## src/rtl/psw_pkg.sv

```systemverilog
// Shared constants for the push-switch front end.
// Switch bit positions, default debounce timing and a counter-width helper.
package psw_pkg;

    localparam int PSW_N_SW       = 20;
    localparam int PSW_TICK_DIV   = 250000;
    localparam int PSW_STABLE_CNT = 4;

    localparam int SW_STEP = 4;
    localparam int SW_MEM  = 9;
    localparam int SW_IO   = 14;
    localparam int SW_VIEW = 19;

    function automatic int cnt_width(input int n);
        return (n > 1) ? $clog2(n) : 1;
    endfunction

endpackage

```

## src/rtl/psw_debounce_ch.sv

```systemverilog
// One debounce channel: stability counter, level register
// and registered press/release pulses.
module psw_debounce_ch
    import psw_pkg::*;
#(
    parameter int STABLE_CNT = PSW_STABLE_CNT
) (
    input  logic clk,
    input  logic rst,
    input  logic tick,
    input  logic sample,
    output logic level,
    output logic press,
    output logic rel
);

    localparam int CW = cnt_width(STABLE_CNT);
    localparam logic [CW-1:0] CNT_LAST = CW'(STABLE_CNT - 1);

    logic [CW-1:0] cnt;
    logic          differ;
    logic          accept;

    assign differ = (sample != level);
    assign accept = tick && differ && (cnt == CNT_LAST);

    always_ff @(posedge clk or negedge rst) begin
        if (!rst) begin
            cnt   <= '0;
            level <= 1'b0;
            press <= 1'b0;
            rel   <= 1'b0;
        end else begin
            press <= accept & sample;
            rel   <= accept & ~sample;
            if (tick) begin
                if (!differ) begin
                    cnt <= '0;
                end else if (accept) begin
                    level <= sample;
                    cnt   <= '0;
                end else begin
                    cnt <= cnt + 1'b1;
                end
            end
        end
    end

endmodule

```

## src/rtl/psw_debounce.sv

```systemverilog
// Push-switch front end: 2-FF synchroniser, shared sample prescaler
// and one debounce channel per switch.
module psw_debounce
    import psw_pkg::*;
#(
    parameter int N_SW       = PSW_N_SW,
    parameter int TICK_DIV   = PSW_TICK_DIV,
    parameter int STABLE_CNT = PSW_STABLE_CNT,
    parameter bit ACTIVE_LOW = 1'b1
) (
    input  logic            clk,
    input  logic            rst,
    input  logic [N_SW-1:0] psw_in,
    output logic [N_SW-1:0] psw_out,
    output logic [N_SW-1:0] psw_level,
    output logic [N_SW-1:0] psw_rel
);

    localparam int PW = cnt_width(TICK_DIV);
    localparam logic [PW-1:0] PRE_LAST = PW'(TICK_DIV - 1);
    localparam logic [N_SW-1:0] IDLE = {N_SW{ACTIVE_LOW}};

    logic [N_SW-1:0] sync_q1;
    logic [N_SW-1:0] sync_q2;
    logic [N_SW-1:0] sample;
    logic [PW-1:0]   pre;
    logic            tick;

    // Flops reset to the released level so reset release is not a press.
    always_ff @(posedge clk or negedge rst) begin
        if (!rst) begin
            sync_q1 <= IDLE;
            sync_q2 <= IDLE;
        end else begin
            sync_q1 <= psw_in;
            sync_q2 <= sync_q1;
        end
    end

    assign sample = sync_q2 ^ IDLE;
    assign tick   = (pre == PRE_LAST);

    always_ff @(posedge clk or negedge rst) begin
        if (!rst) begin
            pre <= '0;
        end else if (tick) begin
            pre <= '0;
        end else begin
            pre <= pre + 1'b1;
        end
    end

    for (genvar i = 0; i < N_SW; i++) begin : g_ch
        psw_debounce_ch #(
            .STABLE_CNT(STABLE_CNT)
        ) u_ch (
            .clk   (clk),
            .rst   (rst),
            .tick  (tick),
            .sample(sample[i]),
            .level (psw_level[i]),
            .press (psw_out[i]),
            .rel   (psw_rel[i])
        );
    end

endmodule
```

## config.mk

```make
export PLATFORM = asap7
export DESIGN_NAME = psw_debounce
export DESIGN_NICKNAME = d
export VERILOG_FILES = /design/src/rtl/psw_pkg.sv /design/src/rtl/psw_debounce_ch.sv /design/src/rtl/psw_debounce.sv
export SDC_FILE = /design/constraint.sdc
export NUM_CORES = 1
export LEC_CHECK = 0
export ABC_AREA = 0
export ABC_CLOCK_PERIOD_IN_PS = 235
export BUFFER_PORTS_ARGS = -buffer_cell BUFx4_ASAP7_75t_R
export CAP_MARGIN = 20
export CORE_MARGIN = 0.5
export CORE_UTILIZATION = 25
export CORNER = BC
export CTS_BUF_LIST = BUFx4_ASAP7_75t_R
export DETAILED_ROUTE_END_ITERATION = 7
export RECOVER_POWER = 100
export SYNTH_ARGS = -nofsm -noshare
export SYNTH_HDL_FRONTEND = slang
export SYNTH_SLANG_ARGS = --single-unit
export TNS_END_PERCENT = 5
```

## constraint.sdc

```tcl
# times in ps, capacitances in fF
create_clock -name clk -period 235 [get_ports clk]
set_clock_uncertainty 15 [all_clocks]
set_input_delay 23.5 -clock clk [delete_from_list [all_inputs] [get_ports clk]]
set_output_delay 23.5 -clock clk [all_outputs]
set_load 5 [all_outputs]
```

# ---- Word-level counts from Yosys, hierarchy flattened
# Index checks and enable logic that the tools add are counted.
dict set report word_totals {
  regBits 158
  inputBits 22
  out_inout_bits 60
  elab_cells 307
}
dict set report op_classes {
  addsub 21
  n_eq_ne 41
  muxes 41
  bitwise 61
  reduce_logical 60
}
# cell n
set ops {}
lappend ops {{2-bit 2-to-1 mux} 40}
lappend ops {{3-bit AND reduction} 20}
lappend ops {{2-bit by 1-bit adder with 2-bit output, second input constant} 20}
lappend ops {{1-bit AND} 40}
lappend ops {{2-bit equality test, second input constant} 20}
lappend ops {{1-bit logical AND} 40}
lappend ops {{1-bit inequality test} 20}
lappend ops {{1-bit NOT} 20}
lappend ops {{20-bit NOT} 1}
lappend ops {{18-bit by 1-bit adder with 18-bit output, second input constant} 1}
lappend ops {{18-bit equality test, second input constant} 1}
lappend ops {{18-bit 2-to-1 mux} 1}

# ---- Logic depth before layout (Yosys ltp)
# Gate-level depths: netlist of run 1.
dict set report depth {
  depth_word 6
  ltp_mapped 6
  mapped_depth_nobuf 4
}

# ---- Hierarchy
# A second synthesis of run 1 with hierarchy kept.
dict set report hier_totals {
  hier_cells 616
  hier_area_um2 96.563
}
# mod instances cells_each area_each_um2 seq_area_each_um2
set by_module_without_submodules {}
lappend by_module_without_submodules {psw_debounce_ch 20 24 3.383 1.895}
lappend by_module_without_submodules {psw_debounce 1 136 28.912 21.987}

# ---- Worst setup path after synthesis of run 1
# Ideal clock, no wire load.
dict set report synth_path {
  path_kind {register to register}
  from {register pre[0]}
  to {register pre[15]}
  setup_time_ps 15.4
  t_arrival_ps 184.2
  required_ps 204.6
  slack_ps 20.4
  path_stages_with_launch 7
  n_path_buf 2
  period_less_slack_ps 214.6
  cell_sequence {DFFASRHQNx1 OR3x1 BUFx2 OR3x1 BUFx2 OR3x1 AOI211x1}
}
dict set report synth_via {
  elab_chain_len 2
  elab_cells_between_ends 3
  cone_classes {add/sub (1); eq/ne (1); mux (1)}
}
# element line_no
set synth_lines {}
lappend synth_lines {{from (decl)} psw_debounce.sv:26} ;# logic [PW-1:0] pre;
lappend synth_lines {{from (signal assigned)} psw_debounce.sv:49} ;# pre <= pre + 1'b1;
lappend synth_lines {{18-bit by 1-bit adder with 18-bit output / 18-bit equality test (equally long branches)} {psw_debounce.sv:49, psw_debounce.sv:41}}
lappend synth_lines {{18-bit 2-to-1 mux *} psw_debounce.sv:46} ;# end else if (tick) begin
# Every way passes the cells marked *; elsewhere a longest branch is shown, timed or not.
# A chain may end at the register's enable or synchronous reset.

# ---- Worst setup path in the final report of run 1
dict set report layout_path {
  from {register pre[14]}
  to {register g_ch[7].u_ch.press}
}
dict set report layout_via {
  elab_chain_len 4
}
# element line_no
set layout_lines {}
lappend layout_lines {{18-bit equality test} psw_debounce.sv:41} ;# assign tick = (pre == PRE_LAST);
lappend layout_lines {{1-bit logical AND (2 in series)} psw_debounce_ch.sv:25} ;# assign accept = tick && differ && (cnt == CNT_LAST);
lappend layout_lines {{1-bit AND} psw_debounce_ch.sv:34} ;# press <= accept & sample;
lappend layout_lines {{to (signal assigned)} psw_debounce_ch.sv:34}
lappend layout_lines {{to (decl)} psw_debounce_ch.sv:13} ;# output logic press,
# No other way between the ends.

==> key figures, run 1 <==
Routing
  • ANT nets after route: 0
  • Routed WL: 2110 um
  • M4 WL: 164 um
  • WL M2: 843 um
  • First-pass DRT Iterations: 6
  • DRT iter0 DRCs: 201
  • WL M3: 1050 um
  • DRC: 0
  • Vias: 7412
  • Highest routed layer: M5
  • Mean routed wirelength per cell: 1.78 um
  • Vias per inst: 6.25

Setup path
  • R2R depth: 5
  • Register-to-register setup slack: 9 ps
  • Type of destination of the critical path: flop
  • Critical path peak fanout: 16
  • Critical Path End: g_ch[7].u_ch.press$_DFF_PN0_
  • R2R Path Start: pre[14]$_DFF_PN0_
  • Critical Path Max Stage Delay: 53 ps
  • Ordered cell list for the critical path: OR4x1, NOR3x1, BUFx3, AND4x1, AND3x1
  • Crit path required time: 264 ps
  • Worst path bufs/invs: 1
  • Critical setup path kind: flop to flop
  • CP Depth: 5
  • Family with the most delay on the worst path: simple AND/OR/NAND/NOR gates
  • Worst setup SP type: flop
  • CP startpoint: pre[14]$_DFF_PN0_
  • Reg-to-Reg End: g_ch[7].u_ch.press$_DFF_PN0_
  • Worst path slowest cell: DFFASRHQNx1
  • Worst Path Arrival: 254 ps

STA
  • Worst-Margin Slew: about 160 ps
  • Final WS setup: 9.49 ps
  • RSZ-0062 raised after global routing: no
  • Slew margin rel.: 0.512
  • Final hold slack: 7.36 ps
  • Final setup vio count: 0
  • Final number of hold-violating endpoints: 0
  • Max-slew violation count: 0
  • Max Fclk: 4430 MHz
  • Fin crit period: roughly 230 ps
  • Setup_tns: 0 ps
  • Period utilisation layout: 0.960

Placement
  • HPWL after DPL: roughly 1400 um
  • Port Buffers: 81
  • Worst slack at placement: 18.3 ps
  • Final RePlAce weighted congestion: 0.525
  • Total placed instance area: 123 um^2

Synth
  • Sequential element share of the synthesized area: 0.562
  • Top_reg_cell synth: DFFASRHQNx1
  • Async SR Flop Fraction: 1.00
  • Mapped cell area: about 110 um^2
  • Synthesized instance count: 715
  • Post-synthesis average cell area: roughly 0.15 um^2
  • Flops & latches, synth: 158
  • YS warnings: 1
  • Synth cell types: 29

Layout
  • # nets final: between 1000 and 1500
  • Fillers: between 1500 and 2000
  • Final Instance Area: roughly 130 um^2
  • Fraction of layout cells with a size suffix above 1: 0.295
  • Syn-to-layout area delta: 24.9%
  • Most frequent cells in the layout: 165 x INVx1, 158 x DFFASRHQNx1, 158 x TIEHIx1, 115 x BUFx2, 98 x BUFx4
  • Most common cell after layout, fill and taps aside: INVx1
  • ANT cells: 0

Die
  • Die extent in y: 21.6 um
  • Ports: 82
  • Initial Util: 0.252
  • Die ar.: 468 um^2
  • # rows: 76
  • Die Wd: 21.6 um
  • CORE AREA: 422 um^2

Clock tree
  • Num CTS Buffers: 17
  • CTS Sinks: ~160
  • TritonCTS clock tree: done
  • Cts hold-fix bufs: between 100 and 150
  • Post-CTS setup buffers: 0
  • CTS Buffer Depth: 2
  • H-tree levels: 4
  • CTS-repair resized insts: 0
  • Root Buffer: BUFx4
  • Reg clk slew, reported paths: ~22 ps
  • Skew-Pair Late Insertion Delay: 62 ps

Power
  • Int Power: 0.882 mW
  • Gate power share: 0.087
  • Pleak: 61.2 nW
  • Switching share of power: 0.345
  • Clk pwr share: 0.442
  • Sw Pwr: 0.464 mW
  • Sequential Power Share: 0.471
  • VDD IR-drop max: 3.64 mV
  • PwrDens: between 10000 and 15000 mW/mm^2

Global routing
  • GRT Resource Usage Total: 0.0570
  • First-pass GRT wire length: 3320 um
  • Remaining Overflow, GRT: 0
  • Largest net degree at the start of global routing: 37
  • Vias in the first global route: 6851

Status
  • Status: complete, no violations

Flow run
  • Max-cap violations: 0

Min path
  • HP Class: input port to flop
worst min-delay path, stage by stage:
cell and delay, ps:
BUFx2 10, BUFx2 12, BUFx2 12, BUFx4 17
BUFx2 12, BUFx2 12
worst min path at each step:
stage          startpoint               endpoint  slack, ps  depth (start not counted)
5_1_grt        psw_in[17]  sync_q1[17]$_DFF_PN1_          3                          6
3_3_place_gp    psw_in[8]   sync_q1[8]$_DFF_PN1_         15                          1
4_1_cts         psw_in[8]   sync_q1[8]$_DFF_PN1_          7                          6
2_1_floorplan         rst   sync_q1[0]$_DFF_PN1_        -17                          0
3_5_place_dp    psw_in[4]   sync_q1[4]$_DFF_PN1_         15                          1
6_report       psw_in[17]  sync_q1[17]$_DFF_PN1_          7                          6
cell usage after synthesis (3+ instances only):
library cell,instances,share of area
AND2x2,3,0.0025
AND3x1,56,0.046
AND4x1,45,0.043
AND5x1,24,0.026
AO21x1,24,0.020
AO221x1,19,0.026
BUFx2,82,0.056
BUFx3,6,0.0049
DFFASRHQNx1,158,0.56
INVx1,165,0.068
NAND2x1,3,0.0025
NOR2x1,23,0.019
OA21x2,18,0.017
OAI21x1,7,0.0077
OR2x2,3,0.0025
OR3x1,10,0.0082
OR4x1,8,0.0077
OR5x1,22,0.024
XNOR2x2,24,0.036
XOR2x2,3,0.0045
flip-flops by register name, summed over array words and instances, names as in the netlist:
register         count
g_ch.u_ch.cnt       40
g_ch.u_ch.level     20
g_ch.u_ch.press     20
g_ch.u_ch.rel       20
pre                 18
sync_q1             20
sync_q2             20
through the flow:
stage	utilization	cells	total power, mW
final	0.315	1185	1.35
after detailed placement	0.291	1049	0.735
after floorplan	-	872	0.693
after CTS	0.316	1185	1.36
after global routing	0.315	1185	1.40
after global placement	0.291	1049	0.734
logic make-up (layout without fill, tap and decap cells):
| family | Yosys count | count (layout) | synth area share |
|---|---|---|---|
| simple gates | 200 | 200 | 0.186 |
| other cells | 1 | 158 | 0.000411 |
| buf+inv | 256 | 417 | 0.133 |
| flops | 158 | 158 | 0.562 |
| compound gates | 73 | 73 | 0.0784 |
| xor+xnor | 27 | 27 | 0.0407 |
metal layers:
layer,up-vias,track usage
M1,2779,-
M2,4209,0.130
M3,357,0.114
M4,67,0.0192
M5,0,0.0164
M6,0,0
M7,-,0
power by group through the flow:
stage / Sequential [mW] / Combinational [mW] / Clock [mW]
after floorplan: 0.653 / 0.0404 / 0
after global placement: 0.654 / 0.0804 / 0
after global routing: 0.635 / 0.125 / 0.637
final: 0.635 / 0.116 / 0.595
after detailed placement: 0.654 / 0.0807 / 0
after CTS: 0.635 / 0.118 / 0.611
final cells by class:
type                       count  area, um^2  area share
tap                          152        4.43      0.0333
clock buffer                  17        1.74      0.0130
multi-input combinational    300        32.5       0.244
timing repair buffer         220        19.0       0.143
sequential                   158        59.9       0.450
clock inverter                15        1.37      0.0103
tie                          158        6.91      0.0520
inverter                     165        7.22      0.0543
(Power assumes the default switching activity.)
==> run 2, diff against run 1 <==
==> constraint.sdc (replaced) <==
# times in ps, capacitances in fF
create_clock -name clk -period 235 [get_ports clk]
set_clock_uncertainty 15 [all_clocks]
set_input_delay 35.25 -clock clk [delete_from_list [all_inputs] [get_ports clk]]
set_output_delay 35.25 -clock clk [all_outputs]
set_load 5 [all_outputs]
==> run 2 against run 1 <==
  * Register-to-register slack barely moved
  * First-iteration DRC count fell by 13%
  * Core utilization fell by 0.50 points
  * Die area did not move
  * Global-route usage fell by 0.083 points
  * Critical path depth did not move
  * Final area fell by 1.6%
  * Flip-flop and latch count did not move
  * Via count fell by 2.1%
  * Routed wire length fell by 2.2%
  * Cell count fell by 2.1%
  * Critical path type unchanged
  * Critical endpoint is now g_ch[19].u_ch.cnt[1]$_DFFE_PN0P_
  * Largest cell class unchanged
  * Highest routed layer unchanged
==> key figures, run 2 (synthesis results as in run 1) <==
Status
  • Status: complete, no violations (unchanged)

Die
  • # rows: 76 (unchanged)
  • CORE AREA: 422 um^2 (unchanged)
  • Die Wd: 21.6 um (unchanged)
  • Die extent in y: 21.6 um (unchanged)
  • Ports: 82 (unchanged)
  • Initial Util: 0.252 (unchanged)
  • Die ar.: 468 um^2 (unchanged)

Global routing
  • First-pass GRT wire length: 3270 um (was 3320 um)
  • GRT Resource Usage Total: 0.0562 (was 0.0570)
  • Remaining Overflow, GRT: 0 (unchanged)
  • Vias in the first global route: 6734 (was 6851)
  • Largest net degree at the start of global routing: 32 (was 37)

STA
  • Period utilisation layout: 0.965 (was 0.960)
  • Setup_tns: 0 ps (unchanged)
  • Final number of hold-violating endpoints: 0 (unchanged)
  • Slew margin rel.: 0.646 (was 0.512)
  • Max Fclk: 4410 MHz (was 4430 MHz)
  • Max-slew violation count: 0 (unchanged)
  • Final setup vio count: 0 (unchanged)
  • Fin crit period: 227 ps (was 226 ps)
  • Final WS setup: 8.32 ps (was 9.49 ps)
  • RSZ-0062 raised after global routing: no (unchanged)
  • Worst-Margin Slew: 113 ps (was 156 ps)

Layout
  • Post-Layout Cell Count: 1160 (was 1185)
  • Final Util: 0.310 (was 0.315)
  • Syn-to-layout area delta: 22.9% (was 24.9%)
  • Number of flip-flops in the largest register: 40 (unchanged)
  • Most flop-heavy register: g_ch.u_ch.cnt (unchanged)
  • ANT cells: 0 (unchanged)
  • Most common cell after layout, fill and taps aside: INVx1 (unchanged)
  • Fraction of layout cells with a size suffix above 1: 0.278 (was 0.295)
  • # nets final: 1020 (was 1042)
  • Most frequent cells in the layout: 165 x INVx1, 158 x DFFASRHQNx1, 158 x TIEHIx1, 98 x BUFx4, 97 x BUFx2 (was 165 x INVx1, 158 x DFFASRHQNx1, 158 x TIEHIx1, 115 x BUFx2, 98 x BUFx4)
  • Fillers: 1950 (was 1941)

Routing
  • Routed WL: 2060 um (was 2110 um)
  • Mean routed wirelength per cell: 1.78 um (about the same)
  • Vias: 7259 (was 7412)
  • Vias per inst: 6.26 (was 6.25)
  • WL M3: 1030 um (was 1050 um)
  • M4 WL: 156 um (was 164 um)
  • DRT iter0 DRCs: 174 (was 201)
  • WL M2: 832 um (was 843 um)
  • ANT nets after route: 0 (unchanged)
  • DRC: 0 (unchanged)
  • First-pass DRT Iterations: 5 (was 6)

Placement
  • Final RePlAce weighted congestion: 0.554 (was 0.525)
  • HPWL after DPL: 1380 um (was 1390 um)
  • Port Buffers: 81 (unchanged)
  • DP Cell Count: 1048 (was 1049)
  • Worst slack at placement: 16.8 ps (was 18.3 ps)

Power
  • Pleak: 59.7 nW (was 61.2 nW)
  • Final Power: 1.32 mW (was 1.35 mW)
  • VDD IR-drop max: 4.19 mV (was 3.64 mV)
  • PwrDens: 10100 mW/mm^2 (about the same)

Clock tree
  • CTS Sinks: 158 (unchanged)
  • Cts hold-fix bufs: 83 (was 104)
  • Post-CTS setup buffers: 0 (unchanged)
  • H-tree levels: 4 (unchanged)
  • CTS Buffer Depth: 2 (unchanged)
  • Num CTS Buffers: 17 (unchanged)
  • CTS-repair resized insts: 0 (unchanged)
  • TritonCTS clock tree: done (unchanged)
  • Root Buffer: BUFx4 (unchanged)
  • Reg clk slew, reported paths: 20 ps (was 22 ps)
  • Skew-Pair Late Insertion Delay: 60 ps (was 62 ps)

Setup path
  • Worst setup SP type: flop (unchanged)
  • Critical setup path kind: flop to flop (unchanged)
  • R2R depth: 5 (unchanged)
  • Type of destination of the critical path: flop (unchanged)
  • Worst Path Arrival: 264 ps (was 254 ps)
  • Critical path peak fanout: 20 (was 16)
  • Crit path required time: 273 ps (was 264 ps)
  • Register-to-register setup slack: 8 ps (was 9 ps)

Min path
  • HP Class: input port to flop (unchanged)
  • Min-Delay Path Depth: 5 (was 6)

Flow run
  • Max-cap violations: 0 (unchanged)
==> run 2: cell types whose count changed in the layout (fill, tap and decap cells not counted) <==
| cell | delta |
|---|---|
| INVx3 | +2 |
| BUFx6f | -1 |
| BUFx2 | -18 |
| INVx2 | -4 |
| BUFx3 | -2 |
| CKINVDCx5p33 | -1 |
| INVx4 | -1 |
==> run 2: layout make-up <==
class,instances,area (um^2),area share
Clock inverter,11,0.875,0.00668
Inverter,165,7.22,0.0551
Tie cell,158,6.91,0.0528
Multi-Input combinational cell,300,32.5,0.248
Sequential cell,158,59.9,0.458
Tap cell,152,4.43,0.0339
Clock buffer,18,1.84,0.0140
Timing Repair Buffer,198,17.2,0.132
==> run 2: worst paths after layout <==
check	startpoint	end
max	pre[2]$_DFF_PN0_	g_ch[19].u_ch.cnt[1]$_DFFE_PN0P_
min	psw_in[0]	sync_q1[0]$_DFF_PN1_
max reg2reg	pre[2]$_DFF_PN0_	g_ch[19].u_ch.cnt[1]$_DFFE_PN0P_
min reg2reg	sync_q1[9]$_DFF_PN1_	sync_q2[9]$_DFF_PN1_
max in group asynchronous	rst	sync_q2[1]$_DFF_PN1_
min in group asynchronous	rst	g_ch[2].u_ch.cnt[0]$_DFFE_PN0P_
==> run 2: power by group <==
group | internal [mW] | switching (mW) | total (mW)
registers | 0.624 | 0.0107 | 0.635
logic | 0.0466 | 0.0626 | 0.109
clock network | 0.208 | 0.368 | 0.576
==> run 2: per-layer routing <==
metal / track usage / up-vias / part of all wire
M2: 0.128 / 4123 / 0.40
M6: 0 / 0 / 0
M1: - / 2732 / -
M4: 0.0198 / 62 / 0.076
M7: 0 / - / 0
M3: 0.112 / 342 / 0.50
M5: 0.0158 / 0 / 0.023
==> run 2: stage by stage <==
stage,cell area [um^2],hold WS [ps]
finish,131,10.7
global route,131,3.94
CTS,131,5.58
detailed placement,123,16.1
global placement,123,16.2
floorplan,113,-5.54
==> run 2: critical path: stages, from the launching register on <==
cell and delay, ps:
DFFASRHQNx1 48, OR3x1 35, OR2x2 34, OR3x2 31, BUFx3 24, AO221x1 26
==> run 3, diff against run 2 <==
--- a/config.mk
+++ b/config.mk
@@ -6,10 +6,10 @@
 export NUM_CORES = 1
 export LEC_CHECK = 0
 export ABC_AREA = 0
-export ABC_CLOCK_PERIOD_IN_PS = 235
+export ABC_CLOCK_PERIOD_IN_PS = 260
 export BUFFER_PORTS_ARGS = -buffer_cell BUFx4_ASAP7_75t_R
 export CAP_MARGIN = 20
-export CORE_MARGIN = 0.5
+export CORE_MARGIN = 1
 export CORE_UTILIZATION = 25
 export CORNER = BC
 export CTS_BUF_LIST = BUFx4_ASAP7_75t_R
==> constraint.sdc (replaced) <==
# times in ps, capacitances in fF
create_clock -name clk -period 260 [get_ports clk]
set_clock_uncertainty 15 [all_clocks]
set_input_delay 39 -clock clk [delete_from_list [all_inputs] [get_ports clk]]
set_output_delay 39 -clock clk [all_outputs]
set_load 5 [all_outputs]
==> run 3 against run 2 <==
  * Non-clock buffer count fell by 3
  * Sequential share of layout area barely moved
  * Flip-flop and latch count did not move
  * Final area barely moved
  * Worst setup slack improved by 6.2 ps
  * Hold slack got worse by 2.3 ps
  * Via count rose by 0.54%
  * Critical path type unchanged
  * Largest cell class unchanged
==> key figures, run 3 (synthesis results as in run 1) <==
Placement
  • Final RePlAce weighted congestion: 0.537 (was 0.554)
  • HPWL after DPL: 1410 um (was 1380 um)
  • DP Cell Count: 1044 (was 1048)
  • Port Buffers: 81 (unchanged)

Clock tree
  • H-tree levels: 4 (unchanged)
  • Reg clk slew, reported paths: 21 ps (was 20 ps)
  • CTS Buffer Depth: 2 (unchanged)
  • Post-CTS setup buffers: 0 (unchanged)
  • Root Buffer: BUFx4 (unchanged)
  • CTS Sinks: 158 (unchanged)
  • Num CTS Buffers: 17 (unchanged)
  • Skew-Pair Late Insertion Delay: 65 ps (was 60 ps)
  • TritonCTS clock tree: done (unchanged)

Setup path
  • Critical Path Max Stage Delay: 51 ps (was 48 ps)
  • Type of destination of the critical path: flop (unchanged)
  • Crit path required time: 298 ps (was 273 ps)
  • Worst path slowest cell: DFFASRHQNx1 (unchanged)
  • Critical setup path kind: flop to flop (unchanged)
  • Worst Path Arrival: 283 ps (was 264 ps)
  • Ordered cell list for the critical path: OR3x1, OR2x2, BUFx2, OR5x1, AO21x1 (was OR3x1, OR2x2, OR3x2, BUFx3, AO221x1)
  • Critical path peak fanout: 14 (was 20)
  • Worst setup SP type: flop (unchanged)

STA
  • Period utilisation layout: 0.944 (was 0.965)
  • Max-slew violation count: 0 (unchanged)
  • Final setup vio count: 0 (unchanged)
  • RSZ-0062 raised after global routing: no (unchanged)
  • Worst-Margin Slew: 106 ps (was 113 ps)
  • Final number of hold-violating endpoints: 0 (unchanged)
  • Setup_tns: 0 ps (unchanged)
  • Fin crit period: 245 ps (was 227 ps)
  • Slew margin rel.: 0.668 (was 0.646)
  • Max Fclk: 4070 MHz (was 4410 MHz)

Routing
  • Mean routed wirelength per cell: 1.84 um (was 1.78 um)
  • DRT iter0 DRCs: 154 (was 174)
  • Vias per inst: 6.29 (was 6.26)
  • Routed WL: 2140 um (was 2060 um)
  • First-pass DRT Iterations: 3 (was 5)
  • Vias: 7298 (was 7259)
  • ANT nets after route: 0 (unchanged)
  • DRC: 0 (unchanged)

Power
  • Sw Pwr: 0.406 mW (was 0.441 mW)
  • VDD IR-drop max: 3.41 mV (was 4.19 mV)
  • Clk pwr share: 0.447 (was 0.436)
  • Switching share of power: 0.333 (was 0.334)
  • Gate power share: 0.082 (was 0.083)
  • Sequential Power Share: 0.471 (was 0.481)
  • Pleak: 58.8 nW (was 59.7 nW)
  • PwrDens: 9310 mW/mm^2 (was 10100 mW/mm^2)
  • Int Power: 0.812 mW (was 0.879 mW)

Die
  • Initial Util: 0.252 (unchanged)
  • Die extent in y: 22.6 um (was 21.6 um)
  • CORE AREA: 422 um^2 (unchanged)
  • Die Wd: 22.6 um (was 21.6 um)
  • Die ar.: 513 um^2 (was 468 um^2)
  • Ports: 82 (unchanged)
  • # rows: 76 (unchanged)

Layout
  • Fraction of layout cells with a size suffix above 1: 0.278 (unchanged)
  • Post-Layout Cell Count: 1160 (unchanged)
  • Syn-to-layout area delta: 22.9% (about the same)
  • Number of flip-flops in the largest register: 40 (unchanged)
  • FF/Latch Area: 59.9 um^2 (unchanged)
  • ANT cells: 0 (unchanged)
  • Most common cell after layout, fill and taps aside: INVx1 (unchanged)
  • Most frequent cells in the layout: 165 x INVx1, 158 x DFFASRHQNx1, 158 x TIEHIx1, 100 x BUFx4, 99 x BUFx2 (was 165 x INVx1, 158 x DFFASRHQNx1, 158 x TIEHIx1, 98 x BUFx4, 97 x BUFx2)
  • Multi-input logic area: 32.5 um^2 (unchanged)
  • Fillers: 1992 (was 1950)
  • # nets final: 1017 (was 1020)
  • Most flop-heavy register: g_ch.u_ch.cnt (unchanged)

Global routing
  • GRT Resource Usage Total: 0.0531 (was 0.0562)
  • Largest net degree at the start of global routing: 42 (was 32)
  • Remaining Overflow, GRT: 0 (unchanged)
  • Vias in the first global route: 6802 (was 6734)
  • First-pass GRT wire length: 3360 um (was 3270 um)

Status
  • Status: complete, no violations (unchanged)

Min path
  • HP Class: input port to flop (unchanged)

Flow run
  • Max-cap violations: 0 (unchanged)
-- run 3: changes by cell type in the layout (fill, tap and decap cells not counted), sizes merged --
cell,change
BUF,-1
CKINVDC,+1
-- run 3: final timing paths --
check | start | endpoint | slack (ps) | depth (start not counted)
setup / recovery | pre[1]$_DFF_PN0_ | g_ch[6].u_ch.level$_DFFE_PN0P_ | 15 | 5
hold / removal | psw_in[8] | sync_q1[8]$_DFF_PN1_ | 8 | 5
setup reg to reg | pre[1]$_DFF_PN0_ | g_ch[6].u_ch.level$_DFFE_PN0P_ | 15 | 5
hold reg to reg | sync_q1[13]$_DFF_PN1_ | sync_q2[13]$_DFF_PN1_ | 14 | 1
max in group asynchronous | rst | pre[14]$_DFF_PN0_ | 106 | 6
min in group asynchronous | rst | sync_q1[1]$_DFF_PN1_ | 20 | 4
-- run 3: area by class of cell --
type,count,share of cell area
Tie cell,158,0.0528
Sequential cell,158,0.458
Clock inverter,12,0.00847
Inverter,165,0.0551
Timing Repair Buffer,195,0.129
Clock buffer,20,0.0156
Multi-Input combinational cell,300,0.248
Tap cell,152,0.0339
-- run 3: repair_timing --
| item | in CTS | in global routing |
|---|---|---|
| hold buffers | 84 | 0 |
| hold endpoints to repair | 50 | 0 |
| resized for setup | 0 | 0 |
-- run 3: per-layer routing --
metal	GRT usage	vias to the layer above	routed length (um)
M1	-	2729	-
M2	0.115	4132	823
M3	0.104	366	1050
M4	0.0240	71	199
M5	0.0180	0	63
M6	0	0	0
M7	0	-	0
-- run 3: power groups by stage --
stage,clock (mW),combinational (mW),sequential [mW]
after global placement,0,0.0753,0.591
after CTS,0.560,0.103,0.574
after detailed placement,0,0.0757,0.591
after floorplan,0,0.0365,0.590
after global routing,0.586,0.108,0.574
final,0.544,0.100,0.574
-- run 3: per-stage QoR --
stage	hold WS [ps]	power [mW]	utilization	worst slack, ps	cell area [um^2]
after global placement	16.0	0.666	0.289	28.9	122
after detailed placement	16.1	0.667	0.289	28.2	122
after global routing	0.905	1.27	0.310	6.35	131
final	8.43	1.22	0.310	14.5	131
after CTS	6.20	1.24	0.311	22.6	131
after floorplan	-1.79	0.626	-	45.4	113
-- run 3: worst max-delay path, delay by kind of cell (launching register included) --
kind                   cells  cell delay (ps)
DFF                        1               51
buffers and inverters      1               32
AOI/OAI and AO/OA          1               16
and+or+nand+nor            3              112
